**src/rtl/cic_interp.sv**
```systemverilog
// Order-3 CIC interpolator: combs at the input rate, zero-stuffed integrators at the
// output-tick rate, gain normalised to 1 for R = 2^k, k in 0..3.
module cic_interp #(
  parameter int ORDER             = 3,
  parameter int MAX_INT_RATE      = 8,
  parameter int INPUT_WIDTH       = 8,
  parameter int INPUT_FRAC_WIDTH  = 7,
  parameter int OUTPUT_WIDTH      = 8,
  parameter int OUTPUT_FRAC_WIDTH = 7
) (
  input  logic                    clk,
  input  logic                    resetn,
  input  logic                    clear,
  input  logic                    enable,
  input  logic [INPUT_WIDTH-1:0]  data_in,
  input  logic                    data_in_ready,
  output logic                    data_req,
  input  logic                    out_tick,
  input  logic [1:0]              filter_int_factor,
  output logic                    data_out_ready,
  output logic [OUTPUT_WIDTH-1:0] data_out,
  output logic                    underflow,
  output logic                    overflow
);

  localparam int KMAX       = $clog2(MAX_INT_RATE);
  localparam int FULL_WIDTH = INPUT_WIDTH + ORDER * KMAX;
  localparam int TRUNC_LSB  = (ORDER - 1) * KMAX + INPUT_FRAC_WIDTH - OUTPUT_FRAC_WIDTH;
  localparam logic [OUTPUT_WIDTH-1:0] MAX_POS = {1'b0, {(OUTPUT_WIDTH-1){1'b1}}};

  logic [INPUT_WIDTH-1:0]        buf_data;
  logic                          buf_valid;
  logic [KMAX-1:0]               phase;
  logic [1:0]                    k_lat;
  logic signed [FULL_WIDTH-1:0]  d1, d2, d3, i1, i2, i3;

  logic                          tick, strobe, phase0, phase_wrap, rbit;
  logic [1:0]                    k_eff;
  logic [3:0]                    shamt;
  logic [INPUT_WIDTH-1:0]        x_sel;
  logic signed [FULL_WIDTH-1:0]  x_ext, s, c1, c2, c3;
  logic [OUTPUT_WIDTH-1:0]       trunc, rounded;
  logic                          unused_i3;

  assign data_req  = enable & ~buf_valid;
  assign unused_i3 = ^i3;

  always_comb begin
    tick   = enable & out_tick;
    strobe = enable & data_in_ready;
    phase0 = tick && (phase == '0);
    // the rate taken on a phase-0 tick governs both the scale and the period it starts
    k_eff      = phase0 ? filter_int_factor : k_lat;
    phase_wrap = int'(phase) >= ((1 << k_eff) - 1);
    shamt      = 4'((ORDER - 1) * (KMAX - int'(k_eff)));
    x_sel      = buf_valid ? buf_data : '0;
    x_ext      = {{(FULL_WIDTH-INPUT_WIDTH){x_sel[INPUT_WIDTH-1]}}, x_sel};
    s          = x_ext <<< shamt;
    c1         = s - d1;
    c2         = c1 - d2;
    c3         = c2 - d3;
    trunc      = i3[TRUNC_LSB +: OUTPUT_WIDTH];
    rbit       = i3[TRUNC_LSB-1];
    rounded    = (trunc == MAX_POS && rbit) ? MAX_POS : trunc + OUTPUT_WIDTH'(rbit);
  end

  always_ff @(posedge clk or negedge resetn) begin
    if (!resetn) begin
      buf_data       <= '0;
      buf_valid      <= 1'b0;
      phase          <= '0;
      k_lat          <= '0;
      d1             <= '0;
      d2             <= '0;
      d3             <= '0;
      i1             <= '0;
      i2             <= '0;
      i3             <= '0;
      data_out       <= '0;
      data_out_ready <= 1'b0;
      underflow      <= 1'b0;
      overflow       <= 1'b0;
    end else if (clear) begin
      buf_data       <= '0;
      buf_valid      <= 1'b0;
      phase          <= '0;
      k_lat          <= '0;
      d1             <= '0;
      d2             <= '0;
      d3             <= '0;
      i1             <= '0;
      i2             <= '0;
      i3             <= '0;
      data_out       <= '0;
      data_out_ready <= 1'b0;
      underflow      <= 1'b0;
      overflow       <= 1'b0;
    end else begin
      data_out_ready <= tick;
      underflow      <= phase0 & ~buf_valid;
      overflow       <= strobe & buf_valid & ~phase0;
      // a strobe landing on a consuming tick refills the buffer the tick just emptied
      if (strobe) begin
        buf_data  <= data_in;
        buf_valid <= 1'b1;
      end else if (phase0) begin
        buf_valid <= 1'b0;
      end
      if (tick) begin
        phase    <= phase_wrap ? '0 : phase + 1'b1;
        i2       <= i2 + i1;
        i3       <= i3 + i2;
        data_out <= rounded;
        if (phase0) begin
          k_lat <= filter_int_factor;
          d1    <= s;
          d2    <= c1;
          d3    <= c2;
          i1    <= i1 + c3;
        end
      end
    end
  end

endmodule

```
**config.mk**
```make
export PLATFORM = asap7
export DESIGN_NAME = cic_interp
export DESIGN_NICKNAME = d
export VERILOG_FILES = /design/src/rtl/cic_interp.sv
export SDC_FILE = /design/constraint.sdc
export NUM_CORES = 1
export LEC_CHECK = 0
export BUFFER_PORTS_ARGS = -buffer_cell BUFx2_ASAP7_75t_R
export CELL_PAD_IN_SITES_DETAIL_PLACEMENT = 1
export CELL_PAD_IN_SITES_GLOBAL_PLACEMENT = 1
export CORE_UTILIZATION = 45
export CORNER = BC
export DETAILED_ROUTE_END_ITERATION = 8
export GPL_ROUTABILITY_DRIVEN = 0
export PLACE_DENSITY = 0.83
export SYNTH_ARGS = -nofsm -noshare
export SYNTH_HDL_FRONTEND = slang
export SYNTH_SLANG_ARGS = --single-unit
```
**constraint.sdc**
```tcl
# times in ps, capacitances in fF
create_clock -name clk -period 720 [get_ports clk]
set_clock_uncertainty 15 [all_clocks]
set_input_delay 36 -clock clk [delete_from_list [all_inputs] [get_ports clk]]
set_output_delay 36 -clock clk [all_outputs]
set_load 2 [all_outputs]
```
==> flow_metrics.env <==
export IMPL_slowest_delay_ps=46
export IMPL_path_buf_inv=8
export IMPL_grt_max_degree=110
export IMPL_startpoint_type="flop"
export IMPL_port_buffers=27
export IMPL_leakage_nw=76.74
export IMPL_fp_dieW_um=18.49
export IMPL_ys_async_sr_fraction_pct=100.0
export IMPL_syn_mean_instance_area_um2=0.1480
export IMPL_yosysSeqAreaShare_pct=33.76
export IMPL_ctsResizeCount=0
export IMPL_ys_types=45
export IMPL_layout_common_cells="INVx1, DFFASRHQNx1, TIEHIx1"
export IMPL_grt_pass1_wl_um=3831
export IMPL_htree_num_levels=3
export IMPL_stdcell_area_um2=137.2
export IMPL_die_height_um=18.49
export IMPL_synth_ff_type="DFFASRHQNx1"
export IMPL_cts_buffer_depth=2
export IMPL_powerDensity_mw_per_mm2=5802
export IMPL_routed_via_density=7.248
export IMPL_fin_nets=1046
export IMPL_drt_pass1_iterations=3
export IMPL_ys_ff_latch=109
export IMPL_die_area_um2=341.9
export IMPL_overflow=0
export IMPL_worstMarginPinSlew_ps=219.6
export IMPL_critical_path_max_fanout=6
export IMPL_synth_warning_count=1
export IMPL_placedCellCount=1071
export IMPL_cap_violations=0
export IMPL_instances_no_fill=1123
export IMPL_setup_violations=1
export IMPL_routed_wl_um=2325
export IMPL_gr_usage_all_layers_pct=8.423
export IMPL_maxSlewViolCount=0
export IMPL_ios=28
export IMPL_grt_pass1_vias=7791
export IMPL_syn_inst=827
export IMPL_max_freq_mhz=1378
export IMPL_rsz0062_at_grt="yes"
export IMPL_hpwlAfterDp_um=1694
export IMPL_clock_sinks=109
export IMPL_area_growth_pct=12.14
export IMPL_hold_violations=0
export IMPL_placed_cell_area_um2=132.3
export IMPL_r2r_slack_ps=-5
export IMPL_cpMaxStageDelayCell="DFFASRHQNx1"
export IMPL_violations="setup timing"
export IMPL_pre_cts_ws_ps=-25.97
export IMPL_drt_iter0_drc=143
export IMPL_synth_area_um2=122.4
export IMPL_timing_slew_headroom_pct=31.36
export IMPL_cp_end_kind="flop"
export IMPL_r2r_start="phase[1]$_DFFE_PN0P_"
export IMPL_drive_above_1_share_pct=36.09
export IMPL_cts_tree="done"
export IMPL_cts_made_buffers=9
export IMPL_fin_crit_ps=725.5
export IMPL_arrival_ps=748
export IMPL_wl_per_cell_um=2.070
export IMPL_vdd_drop_max_mv=5.255
export IMPL_clock_latency_ps=53
export IMPL_r2r_end="i1[13]$_DFFE_PN0P_"
export IMPL_crit_top_cell="FAx1"
export IMPL_outcome="finished, violations left"
export IMPL_setup_worst_path_class="reg2reg"
export IMPL_hp_class="in2async"
export IMPL_num_antenna_cells=0
export IMPL_cp_top_family="adder cells"
export IMPL_final_antenna_net_count=0
export IMPL_required_ps=743
export IMPL_vias=8139
export IMPL_layout_setup_ws_ps=-5.463
export IMPL_initial_core_util_pct=46.02
export IMPL_path_clk_slew_ps=26
export IMPL_mostFrequentLayoutCell="INVx1"
export IMPL_drcViolationCount=0
export IMPL_core_area_um2=265.9
export IMPL_fin_crit_sh_pct=100.8
export IMPL_rows=60
export IMPL_cts_root_buffer="BUFx4"
export IMPL_worst_r2r_path_depth=31
worst max path at each step:
stage | startpoint | endpoint | cells after the start
2_1_floorplan | phase[1]$_DFFE_PN0P_ | i1[13]$_DFFE_PN0P_ | 32
3_3_place_gp | phase[1]$_DFFE_PN0P_ | i1[13]$_DFFE_PN0P_ | 30
3_5_place_dp | phase[1]$_DFFE_PN0P_ | i1[13]$_DFFE_PN0P_ | 30
4_1_cts | phase[1]$_DFFE_PN0P_ | i1[13]$_DFFE_PN0P_ | 31
5_1_grt | phase[1]$_DFFE_PN0P_ | i1[13]$_DFFE_PN0P_ | 31
6_report | phase[1]$_DFFE_PN0P_ | i1[13]$_DFFE_PN0P_ | 31
flip-flops by register name, summed over array words and instances (netlist names), 2 cells and up:
name	flops
k_lat	2
i1	14
data_out	8
d3	14
phase	3
i2	14
d1	14
i3	14
buf_data	8
d2	14
layout make-up:
class,count,area [um^2]
tie cells,109,4.768
flip-flops and latches,109,41.32
clock inverters,5,0.9477
well taps,120,3.499
repair buffers,99,8.223
clock buffers,11,1.166
multi-input cells,548,71.98
fillers,1725,128.7
inverters,122,5.336
logic make-up after synthesis:
family | Yosys count | synth area share, %
compound gates | 219 | 23.70
flops | 109 | 33.76
simple gates | 145 | 11.20
buf+inv | 169 | 7.386
fa+ha+maj | 89 | 11.45
xor+xnor | 95 | 12.47
other cells | 1 | 0.03574
cells in the mapped netlist (3+ instances only):
library cell	instances	area, um^2
AND3x1	18	1.575
INVx1	122	5.336
AO32x1	10	1.166
XNOR2x2	79	12.67
NAND2x1	20	1.750
AOI22x1	7	1.021
OAI21x1	15	1.750
OA221x2	6	1.400
AOI211x1	7	1.225
BUFx2	40	2.916
OR2x2	12	1.050
OR5x1	6	0.6998
AO211x2	7	1.633
AND4x1	6	0.6124
NOR2x1	27	2.362
FAx1	32	6.532
OA21x2	16	1.633
XOR2x2	14	2.245
NAND3x1	6	0.9623
AO221x1	7	1.021
BUFx3	3	0.2624
AOI21x1	9	1.050
AO21x1	39	3.412
AO22x1	42	5.511
OA211x2	9	1.050
OA22x2	3	0.4374
AND2x2	34	2.974
OR3x1	11	0.9623
DFFASRHQNx1	109	41.32
OA31x2	4	0.8748
OAI22x1	32	4.666
MAJx2	57	7.480
tightest hold or removal path, cell delays in order:
cell and delay (ps):
BUFx2 10, BUFx2 12, BUFx6f 27
through the flow:
stage	TNS, ps	total power [mW]	util (%)	hold WS, ps
6_report	-5.463	0.7963	51.61	2.227
4_1_cts	-6.396	0.7973	51.54	1.239
2_1_floorplan	-44.25	0.6128	-	4.097
3_5_place_dp	-25.97	0.6626	49.75	23.74
3_3_place_gp	-13.75	0.6561	49.75	23.38
5_1_grt	-38.01	0.8244	51.61	1.402
power breakdown:
group / switching, mW / total, mW / internal, mW
logic: 0.207 / 0.497 / 0.291
registers: 0.0179 / 0.168 / 0.150
clock network: 0.0861 / 0.130 / 0.0444
metal layers:
metal	vias up	global-route usage [%]	wire length (um)
M1	2996	-	-
M2	4813	18.76	868
M4	27	1.597	144
M3	303	18.89	1286
M6	0	0	0
M7	-	0	0
M5	0	1.449	26
repair_timing:
action / in CTS / in global routing
cloned: 0 / 0
hold endpoints to repair: 12 / 0
hold buffers: 27 / 0
setup buffers: 7 / 2
setup endpoints to repair: 1 / 1
pin swaps: 12 / 3
Note: power is estimated with default switching activity, not from simulation.
